File: config.mk
export PLATFORM = ihp-sg13g2
export DESIGN_NAME = tdc_meas_ctrl
export DESIGN_NICKNAME = d
export VERILOG_FILES = /design/src/rtl/tdc_meas_ctrl.sv
export SDC_FILE = /design/constraint.sdc
export NUM_CORES = 1
export LEC_CHECK = 0
export BUFFER_PORTS_ARGS = -buffer_cell sg13g2_buf_2
export CORE_MARGIN = 25
export CORE_UTILIZATION = 52
export DETAILED_ROUTE_END_ITERATION = 8
export HOLD_SLACK_MARGIN = 0.12
export PLACE_DENSITY = 0.79
export SLEW_MARGIN = 20
export SYNTH_ARGS = -nofsm -noshare
export SYNTH_HDL_FRONTEND = slang
export SYNTH_SLANG_ARGS = --single-unit
File: constraint.sdc
create_clock -name clk -period 1.68 [get_ports clk]
set_input_delay 0.252 -clock clk [delete_from_list [all_inputs] [get_ports clk]]
set_output_delay 0.252 -clock clk [all_outputs]
set_load 0.005 [all_outputs]
File: src/rtl/tdc_meas_ctrl.sv
// Measurement-run controller for a TDC: clears the TDC, drives the modulation square wave,
// then streams per-sample results (or, with TDC_CTRL_AVG_EN defined, one accumulated sum).
module tdc_meas_ctrl #(
  parameter int MOD_W = 16,
  parameter int NS_W  = 8,
  parameter int D_W   = 11
) (
  input  logic                clk,
  input  logic                rst,
  input  logic                start,
  input  logic [MOD_W-1:0]    mod_half,
  input  logic [NS_W-1:0]     n_samples,
  input  logic [MOD_W-1:0]    timeout_cyc,
  output logic                mod,
  output logic                tdc_rst_n,
  input  logic [D_W-1:0]      frac_part,
  input  logic [D_W-1:0]      int_part,
  input  logic                wrena,
  output logic                res_valid,
  input  logic                res_ready,
  output logic [D_W+NS_W-1:0] res_frac,
  output logic [D_W+NS_W-1:0] res_int,
  output logic [NS_W-1:0]     res_idx,
  output logic                busy,
  output logic                done,
  output logic                timeout_err,
  output logic                overrun
);

  localparam int R_W = D_W + NS_W;

  typedef enum logic [1:0] {IDLE, CLEAR, RUN, DRAIN} state_t;

  state_t state, state_nx;

  logic [MOD_W-1:0] mod_half_q, timeout_q, mod_cnt, to_cnt;
  logic [NS_W-1:0]  n_q, cnt;
  logic             clr_cnt, mod_q, tdc_en_q;
  logic [R_W-1:0]   res_frac_q, res_int_q;
  logic [NS_W-1:0]  res_idx_q;
  logic             res_valid_q, done_q, tmo_q, overrun_q;
  logic             accept, xfer, last, timed_out;

`ifdef TDC_CTRL_AVG_EN
  logic [R_W-1:0]   sum_frac, sum_int;
`endif

  // NOTE: every signal written here gets a default first so no path leaves it unassigned,
  // which is what keeps this block from inferring latches.
  always_comb begin
    accept    = (state == RUN) && wrena;
    xfer      = res_valid_q && res_ready;
    last      = accept && ((NS_W+1)'(cnt) + (NS_W+1)'(1) == (NS_W+1)'(n_q));
    timed_out = (state == RUN) && !wrena && (timeout_q != '0) &&
                (to_cnt + MOD_W'(1) == timeout_q);

    state_nx = state;
    case (state)
      IDLE:    if (start) state_nx = CLEAR;
      CLEAR:   if (clr_cnt) state_nx = RUN;
      RUN: begin
        if (timed_out)   state_nx = IDLE;
        else if (last)   state_nx = DRAIN;
      end
      DRAIN:   if (!res_valid_q) state_nx = IDLE;
      default: state_nx = IDLE;
    endcase

    busy        = (state != IDLE);
    tdc_rst_n   = tdc_en_q && (state != CLEAR);
    mod         = mod_q;
    res_valid   = res_valid_q;
    res_frac    = res_frac_q;
    res_int     = res_int_q;
    res_idx     = res_idx_q;
    done        = done_q;
    timeout_err = tmo_q;
    overrun     = overrun_q;
  end

  // NOTE: sequential state uses non-blocking assignments so every register samples
  // pre-edge values regardless of statement order.
  always_ff @(posedge clk) begin
    if (!rst) state <= IDLE;
    else      state <= state_nx;
  end

  // NOTE: the result registers are ordinary flops, not a memory, so they are reset
  // along with everything else to present zeros after reset.
  always_ff @(posedge clk) begin
    if (!rst) begin
      mod_half_q  <= '0;
      timeout_q   <= '0;
      n_q         <= '0;
      cnt         <= '0;
      mod_cnt     <= '0;
      to_cnt      <= '0;
      clr_cnt     <= 1'b0;
      mod_q       <= 1'b0;
      tdc_en_q    <= 1'b0;
      res_frac_q  <= '0;
      res_int_q   <= '0;
      res_idx_q   <= '0;
      res_valid_q <= 1'b0;
      done_q      <= 1'b0;
      tmo_q       <= 1'b0;
      overrun_q   <= 1'b0;
`ifdef TDC_CTRL_AVG_EN
      sum_frac    <= '0;
      sum_int     <= '0;
`endif
    end else begin
      tdc_en_q <= 1'b1;
      done_q   <= 1'b0;

      if (state == IDLE && start) begin
        mod_half_q <= (mod_half == '0) ? MOD_W'(1) : mod_half;
        n_q        <= (n_samples == '0) ? NS_W'(1) : n_samples;
        timeout_q  <= timeout_cyc;
        cnt        <= '0;
        tmo_q      <= 1'b0;
        overrun_q  <= 1'b0;
      end

      clr_cnt <= (state == CLEAR) ? ~clr_cnt : 1'b0;

      // Counting only while staying in RUN keeps mod low on both the entry and exit edges.
      if (state == RUN && state_nx == RUN) begin
        if (mod_cnt + MOD_W'(1) == mod_half_q) begin
          mod_cnt <= '0;
          mod_q   <= ~mod_q;
        end else begin
          mod_cnt <= mod_cnt + MOD_W'(1);
        end
      end else begin
        mod_cnt <= '0;
        mod_q   <= 1'b0;
      end

      if (state == RUN && !wrena) to_cnt <= to_cnt + MOD_W'(1);
      else                        to_cnt <= '0;

      if (accept) cnt <= cnt + NS_W'(1);

`ifdef TDC_CTRL_AVG_EN
      if (state == CLEAR) begin
        sum_frac <= '0;
        sum_int  <= '0;
      end else if (accept) begin
        sum_frac <= sum_frac + R_W'(frac_part);
        sum_int  <= sum_int + R_W'(int_part);
      end

      if (last) begin
        res_frac_q  <= sum_frac + R_W'(frac_part);
        res_int_q   <= sum_int + R_W'(int_part);
        res_idx_q   <= cnt;
        res_valid_q <= 1'b1;
      end else if (xfer) begin
        res_valid_q <= 1'b0;
      end
`else
      // A slot is free when empty or when its current result leaves on this same edge.
      if (accept && (!res_valid_q || res_ready)) begin
        res_frac_q  <= R_W'(frac_part);
        res_int_q   <= R_W'(int_part);
        res_idx_q   <= cnt;
        res_valid_q <= 1'b1;
      end else begin
        if (accept) overrun_q   <= 1'b1;
        if (xfer)   res_valid_q <= 1'b0;
      end
`endif

      if (timed_out) begin
        tmo_q       <= 1'b1;
        res_valid_q <= 1'b0;
      end

      if (state == DRAIN && !res_valid_q) done_q <= 1'b1;
    end
  end

endmodule
==> flow_summary.ini, run 1 <==
[layout]
fin_cells = 1169
antenna_cells = 0
areaGrowthSynthToFinish_pct = 36.3
stdcell_area_mm2 = 0.0169
drive_gt1_share_pct = 17.0
nFillCells = 1004
nNetsFinal = 1229

[drt]
wire_per_inst_um = 24.8
wl_metal4_um = 1360
dr.pass1.iters = 4
vias_per_cell = 5.71
wl_metal3_um = 12200
drcViolationCount = 0
ant_nets = 0
metal2_length_um = 15500
wirelength_um = 29000
drt-initial-drc-count = 385
routed-via-count = 6673

[logic_synthesis]
netlist_area_mm2 = 0.0124
ys_ff_latch = 119
synth_top_flop_cell = dfrbpq_1
yosysWarnings = 1
synthSimpleGateAreaFrac_pct = 23.4
synth_seq_area_share_pct = 47.1
postSynthCellCount = 795
muxShareOfSynthArea_pct = 1.03
synth_comb_area_leader = simple AND/OR/NAND/NOR gates
synth_cell_types = 36
synth-xor-area-share_pct = 6.92
avgSynthCellArea_um2 = 15.6
synth_compound_area_share_pct = 12.9

[placement]
dp_cells = 1037
gp_congestion = 0.575
place_area_mm2 = 0.0140
io_buffers = 103
place_hpwl_um = 20100
pre_cts_slack_ps = -30.5

[die]
die_h_um = 204
io_pins = 120
dieArea_mm2 = 0.0417
tap_cells = 0
die_x_um = 204
fp.coreArea_mm2 = 0.0232
start_util_pct = 53.3
rows = 40

[clock_network]
clk_latency_ps = 360
root_buffer = buf_8
path_clk_slew_ps = 20
clock_path_buffers = 3
cts_buffers = 49
clkSinkCount = 119
cts_tree = built
htree_levels = 5

[sta]
fin_skew_ps = 5.16
worstMarginPinSlew_ps = 278
slew-limit-headroom_pct = 88.9
grt_setup_unrepaired = yes
drv_fanout = 1
worst_slack_ps = 3.46
post-route-period-util_pct = 99.8
whs_ps = 226
slew_violations = 0
clock.fmax_mhz = 596
finalHoldViolations = 0
setup_viol = 0
fin_crit_ps = 1680

[power_and_ir_drop]
powerDensity_mw_per_mm2 = 497
swShare_pct = 16.6
p_leak_uw = 0.530
intPower_uw = 6990
ir_worst_vdd_v = 0.0119
power_frac_comb_pct = 5.6
switchingPower_uw = 1400
clockPowerShare_pct = 47.0
seq_power_share_pct = 47.4

[setup_path]
required_ps = 1930
start_kind = flip-flop
crit_arrival_ps = 1920
critPathMaxStageDelay_ps = 190
path_cells = and4_1 -> nand4_1 -> buf_2 -> nor4_2 -> o21ai_1 -> nor4_2 -> nand4_1 -> nand3_1 -> buf_4 -> buf_8 -> nor2_1
worst-path-max-fanout = 8
crit_type = reg -> reg
crit_slowest_cell = and4_1
critical_path.endpoint_type = flip-flop

[global_routing]
grt.overflow.total = 0
grt_max_degree = 17
grt.total_usage_pct = 9.25
grt_pass1_vias = 6763
grt_antenna_before_repair = 0
grt_pass1_wl_um = 44800

[worst_hold_path]
hold_class = in -> reg

[run_status]
status = complete, but fails checks
violations = max-fanout violations

[run]
max_cap_violations = 0
-- per-stage QoR --
step	utilization (%)	setup TNS, ps	power, uW
after floorplan	-	0	4220
after global placement	60.4	0	4340
after detailed placement	60.4	-265	4350
after CTS	71.7	-11.3	8380
after global routing	72.6	-1250	8610
final	72.6	0	8390
-- cell type report --
| class | count | area (um2) | area share, % |
|---|---|---|---|
| tie | 135 | 980 | 5.81 |
| sequential | 119 | 5840 | 34.6 |
| inverter | 20 | 109 | 0.645 |
| timing repair buffer | 273 | 2900 | 17.2 |
| clock buffer | 49 | 1500 | 8.92 |
| multi-input combinational | 564 | 5480 | 32.5 |
| clock inverter | 9 | 49.0 | 0.290 |
-- layout by cell type (no fill, tap or decap), drive strengths merged, types with 26 or more instances in the layout --
cell         instances
nand2              131
xor2                26
tiehi              119
inv                 29
xnor2               33
a21oi               91
buf                259
o21ai               54
nor2                68
dlygate4sd3         63
dfrbpq             119
-- layer usage --
metal   track usage, %  up-vias  part of all wire, %
Metal2            24.0     3088                   53
Metal5               0        -                    0
Metal1               -     3362                    -
Metal4           0.210        0                  4.7
Metal3            13.9      223                   42
-- kinds of logic after synthesis --
logic type | count (synthesis)
other cells | 2
mux | 7
buf+inv | 110
xor+xnor | 59
simple gates | 331
flops | 119
compound gates | 167
-- registers in the layout, summed over array words and instances, names as in the netlist --
name and count:
res_frac 11, timeout_q 16, res_valid 1, cnt 8, mod_cnt 16, res_int 11, done 1, mod_half_q 16
to_cnt 16, state 2, overrun 1, clr_cnt 1, timeout_err 1, res_idx 8, tdc_en_q 1, mod 1
n_q 8
-- cell usage after synthesis (6+ instances only) --
| cell type | instances | area share, % |
|---|---|---|
| nor2_2 | 11 | 0.97 |
| and4_1 | 6 | 0.70 |
| nand2_1 | 131 | 7.7 |
| mux2_1 | 7 | 1.0 |
| xnor2_1 | 33 | 3.9 |
| buf_2 | 11 | 0.81 |
| a22oi_1 | 8 | 0.70 |
| nor2b_1 | 20 | 1.5 |
| nand2b_1 | 7 | 0.51 |
| a21o_1 | 6 | 0.62 |
| inv_1 | 20 | 0.88 |
| nand3_1 | 20 | 1.5 |
| nor4_1 | 10 | 0.88 |
| a21oi_1 | 91 | 6.7 |
| and2_1 | 9 | 0.66 |
| nor3_1 | 14 | 1.0 |
| nand4_1 | 19 | 1.7 |
| o21ai_1 | 54 | 4.0 |
| xor2_1 | 26 | 3.0 |
| buf_8 | 11 | 2.1 |
| buf_1 | 59 | 3.5 |
| nor2_1 | 57 | 3.3 |
| buf_4 | 8 | 0.94 |
| dfrbpq_1 | 119 | 47 |
| a221oi_1 | 8 | 0.94 |
-- power by group through the flow --
| stage | clock [uW] | combinational, uW | sequential (uW) |
|---|---|---|---|
| 2_1_floorplan | 0 | 242 | 3980 |
| 3_3_place_gp | 0 | 343 | 4000 |
| 3_5_place_dp | 0 | 348 | 4000 |
| 4_1_cts | 3960 | 440 | 3970 |
| 5_1_grt | 4110 | 514 | 3980 |
| 6_report | 3940 | 468 | 3970 |
-- path summary, 6_finish.rpt --
kind                         startpoint                      to  slack (ps)  cells after the start
hold reg to reg      clr_cnt$_SDFF_PN0_      clr_cnt$_SDFF_PN0_         300                      1
setup / recovery  mod_cnt[3]$_SDFF_PP0_  mod_cnt[10]$_SDFF_PP0_           3                     11
hold / removal                    wrena    to_cnt[6]$_SDFF_PN0_         230                      3
setup reg to reg  mod_cnt[3]$_SDFF_PP0_  mod_cnt[10]$_SDFF_PP0_           3                     11
-- worst max-delay path: cells and delay by family (launching register included) --
kind | cells | cell delay [ps]
buf+inv | 3 | 350
simple gates | 7 | 920
flops | 1 | 180
compound gates | 1 | 110
-- timing repair --
item | in CTS | in global routing
gates cloned | 0 | 0
endpoints found under the setup margin | 19 | 20
hold endpoints to repair | 63 | 0
hold buffers | 63 | 0
setup buffers | 1 | 11
pin swaps | 2 | 19
gates resized for setup | 5 | 26
(Power assumes the default switching activity.)
==> run 2: changes to the inputs <==
- CORE_UTILIZATION: 52 -> 33
- PLACE_DENSITY: 0.79 -> not set
==> run 2 against run 1 <==
Effect of this change: the flow still finishes with violations (max-fanout violations); worst hold slack gained 54 ps; clock skew increased by 4.4 ps; utilization down 26 points; fmax grew 3.7%; count of clock-buffer cells in the layout unchanged; critical endpoint unchanged.
==> flow_summary.ini, run 2 (synthesized netlist as in run 1, its figures left out) <==
[setup_path]
critPathMaxStageDelay_ps = 200
start_kind = flip-flop
worst-path-max-fanout = 8
crit_type = reg -> reg
required_ps = 1930
cpMostUsedCell = nand4_1
critical_path_buf_inv_count = 4
crit_slowest_cell = dfrbpq_2
critPathTopFamily = simple AND/OR/NAND/NOR gates
r2r_slack_ps = 60
path_cells = buf_1 -> nand4_1 -> buf_4 -> xnor2_1 -> a221oi_1 -> nand4_1 -> nor4_2 -> nand4_1 -> nand3_1 -> buf_1 -> buf_8 -> nor2_1
critical_path.endpoint_type = flip-flop
crit_arrival_ps = 1870

[die]
die_h_um = 244
io_pins = 120
start_util_pct = 33.9
fp.coreArea_mm2 = 0.0365
tap_cells = 0
dieArea_mm2 = 0.0594
die_x_um = 244
rows = 50

[clock_network]
clk_latency_ps = 370
clock_path_buffers = 3
htree_levels = 5
root_buffer = buf_8
path_clk_slew_ps = 20
clkSinkCount = 119
cts_tree = built
cts_buffers = 49

[power_and_ir_drop]
p_leak_uw = 1.33
seq_power_share_pct = 47.5
power_frac_comb_pct = 5.5
swShare_pct = 16.5
powerDensity_mw_per_mm2 = 497
intPower_uw = 6990
switchingPower_uw = 1380
ir_worst_vdd_v = 0.00999
clockPowerShare_pct = 47.0

[layout]
antenna_cells = 0
nNetsFinal = 1233
multi_input_area_mm2 = 0.00550
areaGrowthSynthToFinish_pct = 36.1
nFillCells = 2173
layout_commonest_cell = nand2_1
drive_gt1_share_pct = 17.6
utilization_pct = 46.2
final_cell_mix = nand2_1 (131), buf_2 (120), tiehi (119)
seq_area_mm2 = 0.00585
stdcell_area_mm2 = 0.0168

[drt]
dr.pass1.iters = 4
wire_per_inst_um = 23.8
drt-initial-drc-count = 371
ant_nets = 0
routed-via-count = 6318
vias_per_cell = 5.39
wirelength_um = 28000
drcViolationCount = 0

[sta]
post-route-period-util_pct = 96.2
fin_crit_ps = 1620
finalHoldViolations = 0
clock.fmax_mhz = 618
fin_skew_ps = 9.59
worstMarginPinSlew_ps = 244
grt_setup_unrepaired = yes
drv_fanout = 1
slew-limit-headroom_pct = 90.3
slew_violations = 0
setup_viol = 0

[placement]
place_area_mm2 = 0.0141
io_buffers = 103
gp_congestion = 0.569
place_hpwl_um = 21100

[global_routing]
grt_max_degree = 17
grt_pass1_wl_um = 43100
grt.total_usage_pct = 6.32
grt_antenna_before_repair = 0
grt.overflow.total = 0
grt_pass1_vias = 6573

[run]
max_cap_violations = 0

[run_status]
status = complete, but fails checks
violations = max-fanout violations

[worst_hold_path]
hold_class = in -> reg
run 2: repair_timing:
item / 4_1_cts / 5_1_grt
pin swaps: 0 / 20
endpoints found under the hold margin: 64 / 0
gates resized for setup: 2 / 34
endpoints found under the setup margin: 15 / 20
setup buffers: 0 / 8
hold buffers: 63 / 0
run 2: area by class of cell:
| cell class | instances | share of cell area [%] |
|---|---|---|
| clock buffer | 49 | 8.93 |
| multi-input combinational | 564 | 32.6 |
| tie | 135 | 5.82 |
| sequential | 119 | 34.7 |
| clock inverter | 9 | 0.291 |
| inverter | 20 | 0.646 |
| timing repair buffer | 277 | 17.0 |
run 2: tightest hold or removal path: stages:
cell and delay [ps]:
buf_2 70, and2_1 80, nand3_1 40, or4_1 100, a21oi_1 60
run 2: worst paths after layout:
kind,end,cells after the start,start
worst max-delay path,mod_cnt[10]$_SDFF_PP0_,12,mod_cnt[0]$_SDFF_PP0_
worst min-delay path,state[0]$_SDFF_PN0_,5,wrena
worst max register to register,mod_cnt[10]$_SDFF_PP0_,12,mod_cnt[0]$_SDFF_PP0_
worst min register to register,clr_cnt$_SDFF_PN0_,1,clr_cnt$_SDFF_PN0_
run 2: per-stage QoR:
| step | instances | TNS [ps] | hold WS [ps] | power (uW) | setup WS [ps] |
|---|---|---|---|---|---|
| finish | 1173 | 0 | 280 | 8380 | 63.1 |
| global route | 1173 | -748 | 279 | 8650 | -65.5 |
| CTS | 1165 | 0 | 257 | 8420 | 10.1 |
| detailed placement | 1044 | -79.0 | 285 | 4360 | -20.6 |
| global placement | 1044 | -0.0385 | 265 | 4350 | -0.0385 |
| floorplan | 928 | 0 | 251 | 4220 | 47.1 |
run 2: power groups by stage:
stage	combinational, uW	sequential, uW	clock (uW)
after floorplan	242	3980	0
after global placement	353	4000	0
after detailed placement	357	4000	0
after CTS	450	3970	4000
after global routing	512	3980	4160
final	461	3980	3940
run 2: routing by layer:
layer	global-route usage (%)	vias to the layer above	wire [um]
Metal4	0.0295	0	862
Metal1	-	3372	-
Metal2	16.1	2824	15200
Metal5	0	-	0
Metal3	9.81	122	11900
==> run 3: changes to the inputs <==
- PLACE_DENSITY: not set -> 0.53
==> run 3 against run 2 <==
Effect of this change: the flow still finishes with violations (max-fanout violations); sequential share of layout area decreased by 0.35 points; sequential power about the same; routed wire length is 1.2% lower; cell count is 1.3% higher; count of clock-buffer cells in the layout is the same; utilization rose by 0.36 points; critical path depth down 3; via count down 0.25%; combinational power shrank 0.9%; critical endpoint is now mod_cnt[4]$_SDFF_PP0_; highest routed layer unchanged.
==> flow_summary.ini, run 3 (synthesized netlist as in run 1, its figures left out) <==
[clock_network]
clk_latency_ps = 370
cts_buffers = 49
root_buffer = buf_8
clkSinkCount = 119
clock_path_buffers = 3
cts_tree = built
path_clk_slew_ps = 20
htree_levels = 5

[sta]
setup_viol = 0
slew-limit-headroom_pct = 86.9
clock.fmax_mhz = 601
finalHoldViolations = 0
grt_setup_unrepaired = yes
post-route-period-util_pct = 99.1
worstMarginPinSlew_ps = 330
fin_setup_tns_ps = 0
drv_fanout = 1
fin_skew_ps = 7.76
whs_ps = 147
slew_violations = 0
fin_crit_ps = 1660

[global_routing]
grt_pass1_vias = 6545
grt_antenna_before_repair = 0
metal2_usage_pct = 14.7
gr-max-usage-layer = Metal2
grt_max_degree = 17
grt.overflow.total = 0
use_metal3_pct = 10.6
grtUsagemetal4_pct = 0.170
grt_pass1_wl_um = 42600
grt.total_usage_pct = 6.27

[drt]
wire_per_inst_um = 23.3
drt-initial-drc-count = 243
ant_nets = 0
vias_per_cell = 5.30
dr.pass1.iters = 4
routed-via-count = 6302
drcViolationCount = 0
wirelength_um = 27600

[die]
die_h_um = 244
io_pins = 120
die_x_um = 244
fp.coreArea_mm2 = 0.0365
dieArea_mm2 = 0.0594
rows = 50
start_util_pct = 33.9
tap_cells = 0

[placement]
place_hpwl_um = 20800
io_buffers = 103
gp_congestion = 0.562
place_area_mm2 = 0.0142

[layout]
layout_commonest_cell = nand2_1
areaGrowthSynthToFinish_pct = 37.2
final_cell_mix = nand2_1 (130), buf_2 (120), tiehi (119)
nNetsFinal = 1248
antenna_cells = 0
stdcell_area_mm2 = 0.0170
nFillCells = 2180
drive_gt1_share_pct = 17.3
utilization_pct = 46.6

[setup_path]
cpMostUsedCell = or4_1
crit_type = reg -> reg
crit_slowest_cell = dfrbpq_1
crit_arrival_ps = 1910
worst-path-max-fanout = 8
critPathMaxStageDelay_ps = 250
critical_path.endpoint_type = flip-flop
required_ps = 1930
start_kind = flip-flop
path_cells = nand4_1 -> nor3_2 -> or2_1 -> o21ai_1 -> or4_1 -> or4_1 -> nand3_1 -> buf_8 -> nor2_1

[run_status]
violations = max-fanout violations
status = complete, but fails checks

[power_and_ir_drop]
ir_worst_vdd_v = 0.00965
power_uw = 8400
powerDensity_mw_per_mm2 = 495
p_leak_uw = 1.32

[run]
max_cap_violations = 0

[worst_hold_path]
hold_class = in -> reg
run 3: cell types whose count changed in the layout (fill, tap and decap cells not counted), moves of 2 or more:
cell / delta
nor2_2: +5
dfrbpq_2: -7
dfrbpq_1: +7
nor2_1: -5
buf_1: +13
buf_4: +2
run 3: what timing repair did:
action,in CTS,in global routing
endpoints found under the hold margin,64,0
setup buffers,1,8
endpoints found under the setup margin,16,20
pin swaps,1,22
hold buffers,63,0
gates resized for setup,1,24
run 3: metrics by stage:
stage,setup WS (ps),cells
after floorplan,47.1,928
after global placement,-53.5,1058
after detailed placement,-51.8,1058
after CTS,4.42,1180
after global routing,-96.0,1188
final,15.9,1188
run 3: where the power goes:
group / total [uW] / internal, uW / switching [uW]
combinational: 457 / 231 / 225
clock: 3970 / 2830 / 1130
sequential: 3970 / 3930 / 44.9
run 3: critical path, delay by kind of cell (launching register included):
kind | cells | cell delay (ps)
AOI/OAI and AO/OA | 1 | 60
buffers and inverters | 1 | 130
DFF | 1 | 250
and+or+nand+nor | 7 | 1100
run 3: final timing paths:
| path | from | endpoint | depth (start not counted) | slack (ps) |
|---|---|---|---|---|
| max reg2reg | to_cnt[8]$_SDFF_PN0_ | mod_cnt[4]$_SDFF_PP0_ | 9 | 20 |
| min reg2reg | clr_cnt$_SDFF_PN0_ | clr_cnt$_SDFF_PN0_ | 1 | 280 |
| max | to_cnt[8]$_SDFF_PN0_ | mod_cnt[4]$_SDFF_PP0_ | 9 | 20 |
| min | wrena | to_cnt[8]$_SDFF_PN0_ | 3 | 150 |
run 3: final cells by class:
type | count | area (um2) | share of cell area (%)
clock buffer | 49 | 1500 | 8.86
clock inverter | 9 | 49.0 | 0.289
inverter | 20 | 109 | 0.641
multi-input combinational | 564 | 5520 | 32.5
sequential | 119 | 5830 | 34.4
tie | 135 | 980 | 5.77
timing repair buffer | 292 | 2980 | 17.6
run 3: layer usage:
layer,vias to the layer above,wire length (um),part of all wire (%)
Metal2,2799,14200,51
Metal5,-,0,0
Metal4,0,714,2.6
Metal3,111,12700,46
Metal1,3392,-,-
